===== config.mk =====
export PLATFORM = asap7
export DESIGN_NAME = pv_peak_sweep
export DESIGN_NICKNAME = d
export VERILOG_FILES = /design/src/rtl/pv_peak_sweep_pkg.sv /design/src/rtl/pv_cycle_timer.sv /design/src/rtl/pv_peak_sweep.sv
export SDC_FILE = /design/constraint.sdc
export NUM_CORES = 1
export LEC_CHECK = 0
export ABC_AREA = 1
export BUFFER_PORTS_ARGS = -buffer_cell BUFx2_ASAP7_75t_R
export CAP_MARGIN = 20
export CORE_MARGIN = 1.2
export CORE_UTILIZATION = 50
export CORNER = WC
export DETAILED_ROUTE_END_ITERATION = 6
export GPL_ROUTABILITY_DRIVEN = 1
export PLACE_DENSITY_LB_ADDON = 0.12
export SKIP_CTS_REPAIR_TIMING = 1
export SLEW_MARGIN = 20
export SYNTH_ARGS = -nofsm -noshare
export SYNTH_HDL_FRONTEND = slang
export SYNTH_HIERARCHICAL = 1
export SYNTH_MINIMUM_KEEP_SIZE = 0
export SYNTH_SLANG_ARGS = --single-unit

===== constraint.sdc =====
# times in ps, capacitances in fF
create_clock -name CLK -period 485 [get_ports CLK]
set_clock_uncertainty 5 [all_clocks]
set_input_delay 145.5 -clock CLK [delete_from_list [all_inputs] [get_ports CLK]]
set_output_delay 145.5 -clock CLK [all_outputs]
set_load 0.5 [all_outputs]

===== src/rtl/pv_peak_sweep_pkg.sv =====
// Shared types and defaults for the PV peak sweep controller.
// Holds the sweep state encoding, default widths and servo range.
package pv_peak_sweep_pkg;

  localparam int DATA_W_DEF  = 12;
  localparam int POS_W_DEF   = 8;
  localparam int POS_MIN_DEF = 0;
  localparam int POS_MAX_DEF = 180;

  typedef enum logic [2:0] {
    IDLE,
    CLEAR,
    SETTLE,
    REQ,
    WAIT_ADC,
    COMPARE,
    RETURN
  } state_t;

endpackage


===== src/rtl/pv_cycle_timer.sv =====
// Loadable down-counter with zero flag and synchronous reset.
// Ports: clk, rst, load/load_val (load wins), en (count down), zero.
module pv_cycle_timer #(
  parameter int W = 8
) (
  input  logic         clk,
  input  logic         rst,
  input  logic         load,
  input  logic [W-1:0] load_val,
  input  logic         en,
  output logic         zero
);

  logic [W-1:0] count;

  always_ff @(posedge clk) begin
    if (rst) begin
      count <= '0;
    end else if (load) begin
      count <= load_val;
    end else if (en && (count != '0)) begin
      count <= count - 1'b1;
    end
  end

  assign zero = (count == '0);

endmodule


===== src/rtl/pv_peak_sweep.sv =====
// Servo sweep controller: samples the ADC at each position, stores new
// maxima via GT/PV, reads the stored max on LV, then parks at the best.
// Ports: CLK/RST, START, ADC_REQ/ADC_VALID/ADC_DATA, GT/PV/LV,
// POS/BEST_POS servo commands, BUSY/DONE/ERR status.
module pv_peak_sweep
  import pv_peak_sweep_pkg::*;
#(
  parameter int DATA_W      = DATA_W_DEF,
  parameter int POS_W       = POS_W_DEF,
  parameter int POS_MIN     = POS_MIN_DEF,
  parameter int POS_MAX     = POS_MAX_DEF,
  parameter int STEP        = 1,
  parameter int SETTLE_CYC  = 1000,
  parameter int ADC_TIMEOUT = 4096
) (
  input  logic              CLK,
  input  logic              RST,
  input  logic              START,
  output logic              ADC_REQ,
  input  logic              ADC_VALID,
  input  logic [DATA_W-1:0] ADC_DATA,
  output logic              GT,
  output logic [DATA_W-1:0] PV,
  input  logic [DATA_W-1:0] LV,
  output logic [POS_W-1:0]  POS,
  output logic [POS_W-1:0]  BEST_POS,
  output logic              BUSY,
  output logic              DONE,
  output logic              ERR
);

  localparam int SW  = $clog2(SETTLE_CYC + 1);
  localparam int TW  = $clog2(ADC_TIMEOUT + 1);
  localparam int PW1 = POS_W + 1;

  localparam logic [SW-1:0] SETTLE_LOAD = SW'(SETTLE_CYC - 1);
  localparam logic [TW-1:0] TMO_LOAD    = TW'(ADC_TIMEOUT - 1);

  localparam logic [POS_W-1:0] P_MIN = POS_W'(POS_MIN);
  localparam logic [POS_W-1:0] P_MAX = POS_W'(POS_MAX);
  localparam logic [PW1-1:0]   P_MAX_X = PW1'(POS_MAX);
  localparam logic [PW1-1:0]   STEP_X  = PW1'(STEP);

  state_t            state;
  logic [DATA_W-1:0] sample;
  logic              settle_load;
  logic              settle_zero;
  logic              tmo_load;
  logic              tmo_zero;
  logic [PW1-1:0]    pos_sum;
  logic [POS_W-1:0]  pos_next;

  assign settle_load = (state == CLEAR) ||
                       ((state == COMPARE) && (POS != P_MAX));
  assign tmo_load    = (state == REQ);

  // Extra bit keeps the step from wrapping past the top of the range,
  // so the last position is clamped to POS_MAX and always measured.
  assign pos_sum  = {1'b0, POS} + STEP_X;
  assign pos_next = (pos_sum > P_MAX_X) ? P_MAX : pos_sum[POS_W-1:0];

  pv_cycle_timer #(
    .W (SW)
  ) u_settle (
    .clk      (CLK),
    .rst      (RST),
    .load     (settle_load),
    .load_val (SETTLE_LOAD),
    .en       (state == SETTLE),
    .zero     (settle_zero)
  );

  pv_cycle_timer #(
    .W (TW)
  ) u_timeout (
    .clk      (CLK),
    .rst      (RST),
    .load     (tmo_load),
    .load_val (TMO_LOAD),
    .en       (state == WAIT_ADC),
    .zero     (tmo_zero)
  );

  always_ff @(posedge CLK) begin
    if (RST) begin
      state    <= IDLE;
      POS      <= P_MIN;
      BEST_POS <= P_MIN;
      GT       <= 1'b0;
      PV       <= '0;
      ADC_REQ  <= 1'b0;
      BUSY     <= 1'b0;
      DONE     <= 1'b0;
      ERR      <= 1'b0;
      sample   <= '0;
    end else begin
      GT      <= 1'b0;
      ADC_REQ <= 1'b0;
      DONE    <= 1'b0;
      unique case (state)
        IDLE: begin
          if (START) begin
            // GT rises with CLEAR so the stored max is zeroed first.
            ERR   <= 1'b0;
            GT    <= 1'b1;
            PV    <= '0;
            BUSY  <= 1'b1;
            state <= CLEAR;
          end
        end
        CLEAR: begin
          POS      <= P_MIN;
          BEST_POS <= P_MIN;
          state    <= SETTLE;
        end
        SETTLE: begin
          if (settle_zero) begin
            ADC_REQ <= 1'b1;
            state   <= REQ;
          end
        end
        REQ: begin
          state <= WAIT_ADC;
        end
        WAIT_ADC: begin
          if (ADC_VALID) begin
            sample <= ADC_DATA;
            state  <= COMPARE;
          end else if (tmo_zero) begin
            ERR    <= 1'b1;
            sample <= '0;
            state  <= COMPARE;
          end
        end
        COMPARE: begin
          // Strict compare: a tie keeps the earlier position.
          if (sample > LV) begin
            GT       <= 1'b1;
            PV       <= sample;
            BEST_POS <= POS;
          end
          if (POS == P_MAX) begin
            state <= RETURN;
          end else begin
            POS   <= pos_next;
            state <= SETTLE;
          end
        end
        RETURN: begin
          POS   <= BEST_POS;
          DONE  <= 1'b1;
          BUSY  <= 1'b0;
          state <= IDLE;
        end
        default: begin
          state <= IDLE;
        end
      endcase
    end
  end

endmodule


==> run_results.csv, run 1 <==
group,metric,value,unit
drt,totalWireLength,1225,um
drt,drc,0,
final_layout,area_growth_syn_to_layout,13.25,%
worst_setup_path,startpoint_type,"register",
run_status,status,"complete, no violations",
die,core-area,136.0,um2
synth,synth-main-ff-cell,"DFFHQNx1",
clocking,htree_levels,3,
worst_setup_path,crit_fanout,12,
sta,fin_setup_tns,0,ps
final_layout,final_cell_area,78.63,um2
hold_path,worstHoldStart,"u_settle/count[3]",
drt,wl_per_cell,1.664,um
drt,vias_per_cell,6.261,
final_layout,fin_nets,676,
drt,dr.pass1.iters,3,
place,place_area,77.11,um2
sta,slew_violations,0,
sta,finalCritPeriodShare,0.9293,
synth,synth_compound_area_frac,0.2646,
worst_setup_path,crit_arrival,513,ps
clocking,cts_root_buf,"BUFx4",
drt,via_count,4608,
final_layout,fin_util,0.5780,
final_layout,drive_gt1_frac,0.3415,
place,port_buffers,60,
worst_setup_path,r2r_start,"state[1]",
synth,synth_cell_types,36,
synth,synth_xor_area_frac,0.06132,
synth,synthDominantCellAreaShare,0.2982,
clocking,cts_buffer_depth,2,
synth,yosysMostFrequentCell,"DFFHQNx1",
die,die_h,14.18,um
synth,synth-seq-cells,71,
place,pre_cts_ws,-5.595,ps
clocking,cts_tree,"built",
sta,final-setup-viol-count,0,
synth,synth-simple-area-share,0.2877,
synth,synth_area_per_cell,0.1251,um2
flow_run,drv_cap,0,
hold_path,min_path_type,"register to register",
place,dp_hpwl,964.8,um
sta,max_slew_margin,0.4114,
die,fp.dieArea,201.2,um2
synth,ys_warn_count,34,
hold_path,min_to,"u_settle/count[3]",
die,rows,43,
power,p_leak,971.1,nW
worst_setup_path,critPathKind,"register to register",
global_route,grt.total_usage,0.07883,
power,p_total,0.7536,mW
hold_path,holdPathStages,1,
sta,max_freq,2219,MHz
worst_setup_path,end_kind,"register",
power,power.density,9584,nW/um2
place,gp_congestion,0.5261,
synth,synthCells,555,
die,initial_core_util,0.5103,
power,max-vdd-ir-drop,3653,uV
die,ios,61,
global_route,grt_pass1_vias,4598,
worst_setup_path,crit_path_start,"state[1]",
worst_setup_path,rr_worst_depth,9,
global_route,grt_pass1_wl,2035,um
synth,post-synth-top-area-cell,"DFFHQNx1",
global_route,grt_overflow,0,
clocking,clock_latency,91,ps
sta,setup_ws,34.27,ps
die,die_x,14.18,um
synth,synthAdderAreaFrac,0,
sta,finalCriticalPeriod,450.7,ps
synth,synthTopCellsByCount,"DFFHQNx1, INVx1, AOI21x1, OAI21x1, NAND2x1",
clocking,clk_pin_slew_worst_paths,33,ps
worst_setup_path,required,548,ps
synth,synth_area_leaders,"DFFHQNx1, AOI21x1, OAI21x1",
synth,synth_comb_area_leader,"simple AND/OR/NAND/NOR gates",
global_route,grt_max_degree,20,
sta,rsz0062_at_grt,"no",
synth,seq_area_frac_synth,0.2982,
clocking,cts_sinks,71,
synth,syn_area,69.43,um2
clocking,numCtsBuffers,9,
sta,hold_viol_final,0,
worst_setup_path,r2r_slack,34,ps
final_layout,num_antenna_cells,0,
drt,postRouteAntennaNets,0,
worst_setup_path,rr_endpoint,"u_settle/count[2]",
synth,async_flop_share,0,
drt,drt_iter0_drc,96,
sta,tightest_slew,188.3,ps
worst max-delay path, cell delays in order, from the launching register on:
cell and delay [ps]:
DFFHQNx1 100, INVx2 38, NOR2x2 26, INVx3 15, AOI21x1 54, BUFx2 82, AND2x2 42, AO21x1 25
NAND2x1 17, AOI21x1 18
area by class of cell:
class / count / area (um2)
inverter: 83 / 3.835
sequential: 71 / 20.70
fill: 774 / 57.42
tap: 86 / 2.508
tie: 23 / 1.006
timing repair buffer: 85 / 6.459
multi-input combinational: 375 / 42.60
clock buffer: 13 / 1.516
sequential cells by signal, indices dropped and copies added (netlist names):
register / count
u_timeout/count: 13
PV: 12
sample: 12
u_settle/count: 10
BEST_POS: 8
POS: 8
state: 3
ADC_REQ: 1
BUSY: 1
DONE: 1
ERR: 1
GT: 1
cells in the final DEF, fill, tap and decap left out, types with 5 or more instances in the layout:
| cell type | count |
|---|---|
| AND2x2 | 39 |
| AND3x1 | 14 |
| AO21x1 | 9 |
| AO22x1 | 12 |
| AOI21x1 | 68 |
| AOI22x1 | 5 |
| BUFx2 | 80 |
| BUFx4 | 9 |
| DFFHQNx1 | 71 |
| INVx1 | 70 |
| INVx2 | 12 |
| NAND2x1 | 44 |
| NAND2x2 | 10 |
| NAND3x1 | 23 |
| NOR2x1 | 28 |
| NOR2x2 | 12 |
| OA21x2 | 16 |
| OAI21x1 | 48 |
| OR2x2 | 10 |
| TIEHIx1 | 20 |
| XOR2x1 | 5 |
| XOR2x2 | 18 |
report_power, final:
group,total (mW),switching (mW),internal (mW)
clock,0.0887,0.0446,0.0441
combinational,0.450,0.252,0.197
sequential,0.215,0.0288,0.185
total,0.754,0.326,0.427
routing by layer:
metal / vias up / global-route usage / routed length, um
M2: 2475 / 0.1747 / 506
M4: 49 / 0.01625 / 66
M6: 0 / 0 / 0
M1: 1937 / - / -
M3: 147 / 0.1602 / 596
M5: 0 / 0.03210 / 54
M7: - / 0 / 0
stage by stage:
stage / hold WS (ps) / cells
finish: 83.06 / 736
global route: 88.74 / 736
CTS: 83.58 / 736
detailed placement: 83.62 / 723
global placement: 82.49 / 723
floorplan: 79.32 / 576
cell families (layout without fill, tap and decap cells):
group | after synthesis | count (layout)
AND/OR/NAND/NOR | 190 | 190
buffers and inverters | 107 | 181
AO/OA/AOI/OAI | 159 | 159
XOR/XNOR | 26 | 26
flip-flops | 71 | 71
other | 2 | 23
worst max path at each step:
stage | endpoint | slack (ps)
after global placement | BEST_POS[2] | -2
after floorplan | PV[2] | 45
after global routing | u_settle/count[2] | 13
final | u_settle/count[2] | 34
after detailed placement | BEST_POS[5] | -6
after CTS | u_settle/count[2] | 33
(Power assumes the default switching activity.)
==> inputs of run 2 (changes only) <==
Settings changed: CORE_UTILIZATION 50 to 45.
==> run 2 against run 1 <==
Cell count is 1.5% higher. Sequential power hardly changed. Clock-buffer cell count is 1 higher. Global-route usage is 0.63 points lower. First-iteration DRC count is 43% lower. Sequential share of layout area is 0.41 points lower. Die area is 9.2% higher. Clock power is 38% higher. Fmax is 0.93% lower. Cell area is 1.6% higher. Register-to-register slack better by 8 ps. Utilization is 4.6 points lower.
==> run_results.csv, run 2 (synthesis gave the netlist of run 1 again) <==
group,metric,value,unit
worst_setup_path,slowest_delay,89,ps
die,ios,61,
worst_setup_path,cp_slowest_cell,"DFFHQNx1",
power,switching_power,0.3346,mW
final_layout,largest_reg_flops,13,
worst_setup_path,required,335,ps
sta,hold_viol_final,0,
hold_path,min_path_type,"input pin to register",
place,place_area,77.55,um2
worst_setup_path,crit_arrival,304,ps
drt,vias_per_cell,6.220,
final_layout,area_growth_syn_to_layout,15.04,%
final_layout,mostFrequentLayoutCell,"BUFx2",
global_route,grt_max_degree,31,
hold_path,holdPathStages,2,
worst_setup_path,rr_worst_depth,7,
power,p_leak,996.4,nW
die,core-area,150.2,um2
sta,finalCritPeriodShare,0.9381,
worst_setup_path,critPathKind,"register to primary output",
worst_setup_path,crit_top_cell,"BUFx2",
sta,finalCriticalPeriod,455.0,ps
worst_setup_path,startpoint_type,"register",
global_route,grt.total_usage,0.07253,
power,combPwrFrac,0.575,
power,seq_power_share,0.270,
sta,max_slew_margin,0.3495,
clocking,cts_tree,"built",
power,max-vdd-ir-drop,3096,uV
hold_path,worstHoldStart,"RST",
final_layout,top_register,"u_timeout/count",
clocking,clock_latency,94,ps
worst_setup_path,crit_fanout,5,
drt,totalWireLength,1276,um
final_layout,layout_common_cells,"BUFx2, DFFHQNx1, INVx1",
sta,final-setup-viol-count,0,
worst_setup_path,end_kind,"primary output",
sta,max_freq,2198,MHz
clocking,clk_pin_slew_worst_paths,37,ps
worst_setup_path,r2r_slack,43,ps
drt,postRouteAntennaNets,0,
worst_setup_path,path_cells,"BUFx2 > INVx1 > BUFx2",
worst_setup_path,timing.critical_path.buf_inv,3,
place,port_buffers,60,
clocking,htree_levels,3,
sta,whs,68.88,ps
drt,drc,0,
die,rows,45,
final_layout,multi_input_area,42.60,um2
final_layout,fin_nets,680,
die,die_x,14.82,um
worst_setup_path,r2r_start,"state[0]",
sta,fin_setup_tns,0,ps
clocking,cts_buffer_depth,2,
power,p_sw_frac,0.4238,
drt,wl_per_cell,1.708,um
sta,rsz0062_at_grt,"no",
clocking,numCtsBuffers,9,
power,internal-power,0.4539,mW
worst_setup_path,path_delay_family,"buffers and inverters",
sta,tightest_slew,208.2,ps
die,fp.dieArea,219.7,um2
power,power.density,9885,nW/um2
place,gp_congestion,0.5246,
final_layout,final_cell_area,79.87,um2
final_layout,num_antenna_cells,0,
clocking,cts_root_buf,"BUFx4",
worst_setup_path,rr_endpoint,"PV[1]",
drt,dr.pass1.iters,2,
run_status,status,"complete, no violations",
die,die_h,14.82,um
final_layout,seqCellArea,20.70,um2
flow_run,drv_cap,0,
final_layout,fill_cells,824,
global_route,grt_pass1_wl,2105,um
sta,slew_violations,0,
global_route,grt_overflow,0,
clocking,cts_sinks,71,
power,p_clk_frac,0.155,
final_layout,top_regs,"u_timeout/count (13), PV (12), sample (12)",
drt,drt_iter0_drc,55,
hold_path,min_to,"u_timeout/count[11]",
place,dp_hpwl,983.6,um
global_route,grt_pass1_vias,4555,
final_layout,drive_gt1_frac,0.3486,
die,initial_core_util,0.4621,
drt,via_count,4646,
run 2: per-stage QoR:
step	util	std cells	total power, mW	setup WS [ps]
after floorplan	-	576	0.6267	44.86
after global routing	0.5316	747	0.8225	12.05
after detailed placement	0.5162	731	0.6759	-9.785
after CTS	0.5316	747	0.7953	26.07
final	0.5316	747	0.7895	30.03
after global placement	0.5162	731	0.6711	-3.677
run 2: final cells by class:
type	instances	share of cell area
Tap cell	90	0.03286
Multi-Input combinational cell	375	0.5334
Tie cell	23	0.01260
Timing Repair Buffer	89	0.08489
Clock buffer	14	0.02683
Inverter	83	0.04801
Clock inverter	2	0.002191
Sequential cell	71	0.2592
run 2: how the worst max path moves through the flow:
stage / depth (start not counted) / endpoint / slack, ps / from
floorplan: 9 / PV[2] / 45 / LV[11]
global placement: 10 / BEST_POS[3] / -4 / LV[11]
detailed placement: 10 / BEST_POS[0] / -10 / LV[11]
CTS: 3 / POS[3] / 26 / POS[3]
global route: 3 / POS[3] / 12 / POS[3]
finish: 3 / POS[3] / 30 / POS[3]
run 2: power by group through the flow:
| stage | clock (mW) | combinational (mW) | sequential (mW) |
|---|---|---|---|
| after floorplan | 0 | 0.409 | 0.217 |
| after global placement | 0 | 0.452 | 0.219 |
| after detailed placement | 0 | 0.456 | 0.219 |
| after CTS | 0.124 | 0.458 | 0.213 |
| after global routing | 0.128 | 0.479 | 0.215 |
| final | 0.122 | 0.454 | 0.213 |
run 2: metal layers:
layer	vias up	wire length, um	GRT usage
M1	1948	-	-
M2	2494	539	0.1623
M3	165	625	0.1468
M4	39	68	0.01948
M5	0	42	0.02268
M6	0	0	0
M7	-	0	0
==> inputs of run 3 (changes only) <==
Settings changed: ABC_AREA 1 to unset.
==> run 3 against run 2 <==
Area after synthesis fell by 5.5%. Fmax shrank 2.7%. First-iteration DRC count grew to 3.4 times the previous value. Sequential share of layout area grew 1.2 points. Routed wire length is 9.0% higher. Combinational power is 17% lower. Synthesized cell count fell by 3.2%. Worst hold slack better by 7.0 ps. Critical endpoint is now BEST_POS[5]. Via count is 12% higher. Register-to-register slack got worse by 25 ps. Flip-flop and latch count is the same. Non-clock buffer count increased by 28.
==> run_results.csv, run 3 <==
group,metric,value,unit
power,max-vdd-ir-drop,4787,uV
worst_setup_path,rr_endpoint,"BEST_POS[5]",
global_route,grt.total_usage,0.08177,
die,ios,61,
final_layout,final_cell_area,76.38,um2
worst_setup_path,critPathKind,"register to register",
worst_setup_path,r2r_slack,18,ps
worst_setup_path,r2r_start,"sample[7]",
sta,finalCriticalPeriod,467.4,ps
drt,dr.pass1.iters,3,
synth,synth_compound_area_frac,0.2591,
clocking,cts_tree,"built",
drt,via_count,5181,
drt,wl_per_cell,1.880,um
synth,synthAdderAreaFrac,0.002000,
synth,synth-simple-area-share,0.2842,
final_layout,largest_reg_flops,13,
clocking,numCtsBuffers,9,
place,port_buffers,60,
clocking,cts_root_buf,"BUFx4",
final_layout,drive_gt1_frac,0.3911,
power,p_total,0.6892,mW
clocking,clk_pin_slew_worst_paths,34,ps
synth,ys_warn_count,34,
sta,setup_ws,17.58,ps
synth,synth_xor_area_frac,0.02955,
power,p_leak,1027,nW
final_layout,fill_cells,758,
synth,synth_area_per_cell,0.1222,um2
sta,finalCritPeriodShare,0.9638,
drt,totalWireLength,1391,um
die,die_x,14.48,um
final_layout,layout_common_cells,"BUFx2, INVx1, DFFHQNx1",
drt,drt-m2-wl,574,um
die,fp.dieArea,209.6,um2
final_layout,fin_util,0.5363,
final_layout,multi_input_area,38.02,um2
final_layout,top_register,"u_timeout/count",
sta,slew_violations,0,
synth,synth-seq-cells,71,
place,dp_hpwl,1020,um
drt,drt_iter0_drc,187,
worst_setup_path,rr_worst_depth,8,
global_route,grt_pass1_wl,2236,um
synth,synthTopCellsByCount,"INVx1, DFFHQNx1, OR3x1, AND2x2, AND3x1",
synth,syn_area,65.63,um2
run_status,status,"complete, no violations",
die,die_h,14.48,um
final_layout,top_regs,"u_timeout/count (13), PV (12), sample (12)",
hold_path,worstHoldStart,"RST",
place,place_area,74.20,um2
sta,max_freq,2139,MHz
clocking,cts_sinks,71,
synth,async_flop_share,0,
power,power.density,9022,nW/um2
drt,vias_per_cell,7.001,
worst_setup_path,crit_arrival,536,ps
synth,seq_area_frac_synth,0.3155,
final_layout,seqCellArea,20.70,um2
synth,synth-main-ff-cell,"DFFHQNx1",
hold_path,holdPathStages,2,
place,place_inst,720,
drt,postRouteAntennaNets,0,
die,initial_core_util,0.4608,
synth,synth_cell_types,47,
clocking,htree_levels,3,
synth,synthCells,537,
final_layout,mostFrequentLayoutCell,"BUFx2",
drt,drc,0,
global_route,grt_max_degree,40,
drt,wl_m3,676,um
hold_path,min_path_type,"input pin to register",
global_route,grt_pass1_vias,4755,
drt,route.m4.wl,83,um
sta,final-setup-viol-count,0,
die,core-area,142.4,um2
synth,synth_comb_area_leader,"simple AND/OR/NAND/NOR gates",
synth,synth_area_leaders,"DFFHQNx1, INVx1, OR3x1",
worst_setup_path,required,554,ps
place,pre_cts_ws,-57.77,ps
flow_run,drv_cap,0,
synth,synthDominantCellAreaShare,0.3155,
final_layout,layout.cells.non_filler,740,
sta,tightest_slew,166.1,ps
synth,post-synth-top-area-cell,"DFFHQNx1",
sta,rsz0062_at_grt,"no",
place,gp_congestion,0.5451,
die,rows,44,
worst_setup_path,end_kind,"register",
global_route,grt_overflow,0,
sta,hold_viol_final,0,
worst_setup_path,crit_fanout,10,
final_layout,fin_nets,675,
final_layout,area_growth_syn_to_layout,16.40,%
worst_setup_path,startpoint_type,"register",
synth,yosysMostFrequentCell,"INVx1",
final_layout,num_antenna_cells,0,
hold_path,min_to,"u_timeout/count[7]",
clocking,cts_buffer_depth,2,
sta,max_slew_margin,0.4808,
clocking,clock_latency,93,ps
## run 3: worst max path at each step
stage / start / to / slack [ps] / depth (start not counted)
5_1_grt: sample[7] / PV[3] / 4 / 7
2_1_floorplan: LV[8] / BEST_POS[4] / -38 / 7
3_5_place_dp: LV[8] / GT / -58 / 7
3_3_place_gp: LV[8] / GT / -56 / 7
6_report: sample[7] / BEST_POS[5] / 18 / 8
4_1_cts: sample[0] / GT / 6 / 6
## run 3: power by group
part	internal, mW	switching, mW
Combinational	0.173	0.203
Clock	0.0505	0.0489
Sequential	0.188	0.0245
## run 3: logic make-up after synthesis
kind of cell             count (synthesis)
flip-flops                              71
AND/OR/NAND/NOR                        195
AO/OA/AOI/OAI                          139
XOR/XNOR                                12
other                                    2
buffers and inverters                  117
adder cells (fa/ha/maj)                  1
## run 3: cell type report
cell class | instances | share of cell area
Clock buffer | 15 | 0.02291
Clock inverter | 1 | 0.0009544
Inverter | 77 | 0.04447
Multi-Input combinational cell | 348 | 0.4978
Sequential cell | 71 | 0.2710
Tap cell | 88 | 0.03359
Tie cell | 23 | 0.01317
Timing Repair Buffer | 117 | 0.1161
## run 3: metrics by stage
step / TNS, ps / hold WS [ps]
floorplan: -448.1 / 83.20
global placement: -1010 / 86.70
detailed placement: -1062 / 88.90
CTS: 0 / 73.95
global route: 0 / 73.48
finish: 0 / 75.85
## run 3: metal layers
metal  part of all wire  vias up  global-route usage
M2                 0.41     2797              0.1857
M1                    -     2084                   -
M6                    0        0                   0
M7                    0        -                   0
M5                0.040        0             0.03217
M4                0.060       55             0.01785
M3                 0.49      245              0.1620
## run 3: critical path: stages (launching register included)
cell and delay [ps]:
DFFHQNx1 102, BUFx2 45, OA22x2 38, OA222x2 45, OA211x2 55, OAI22x1 35
BUFx6f 43, AND3x1 41, OA31x2 40
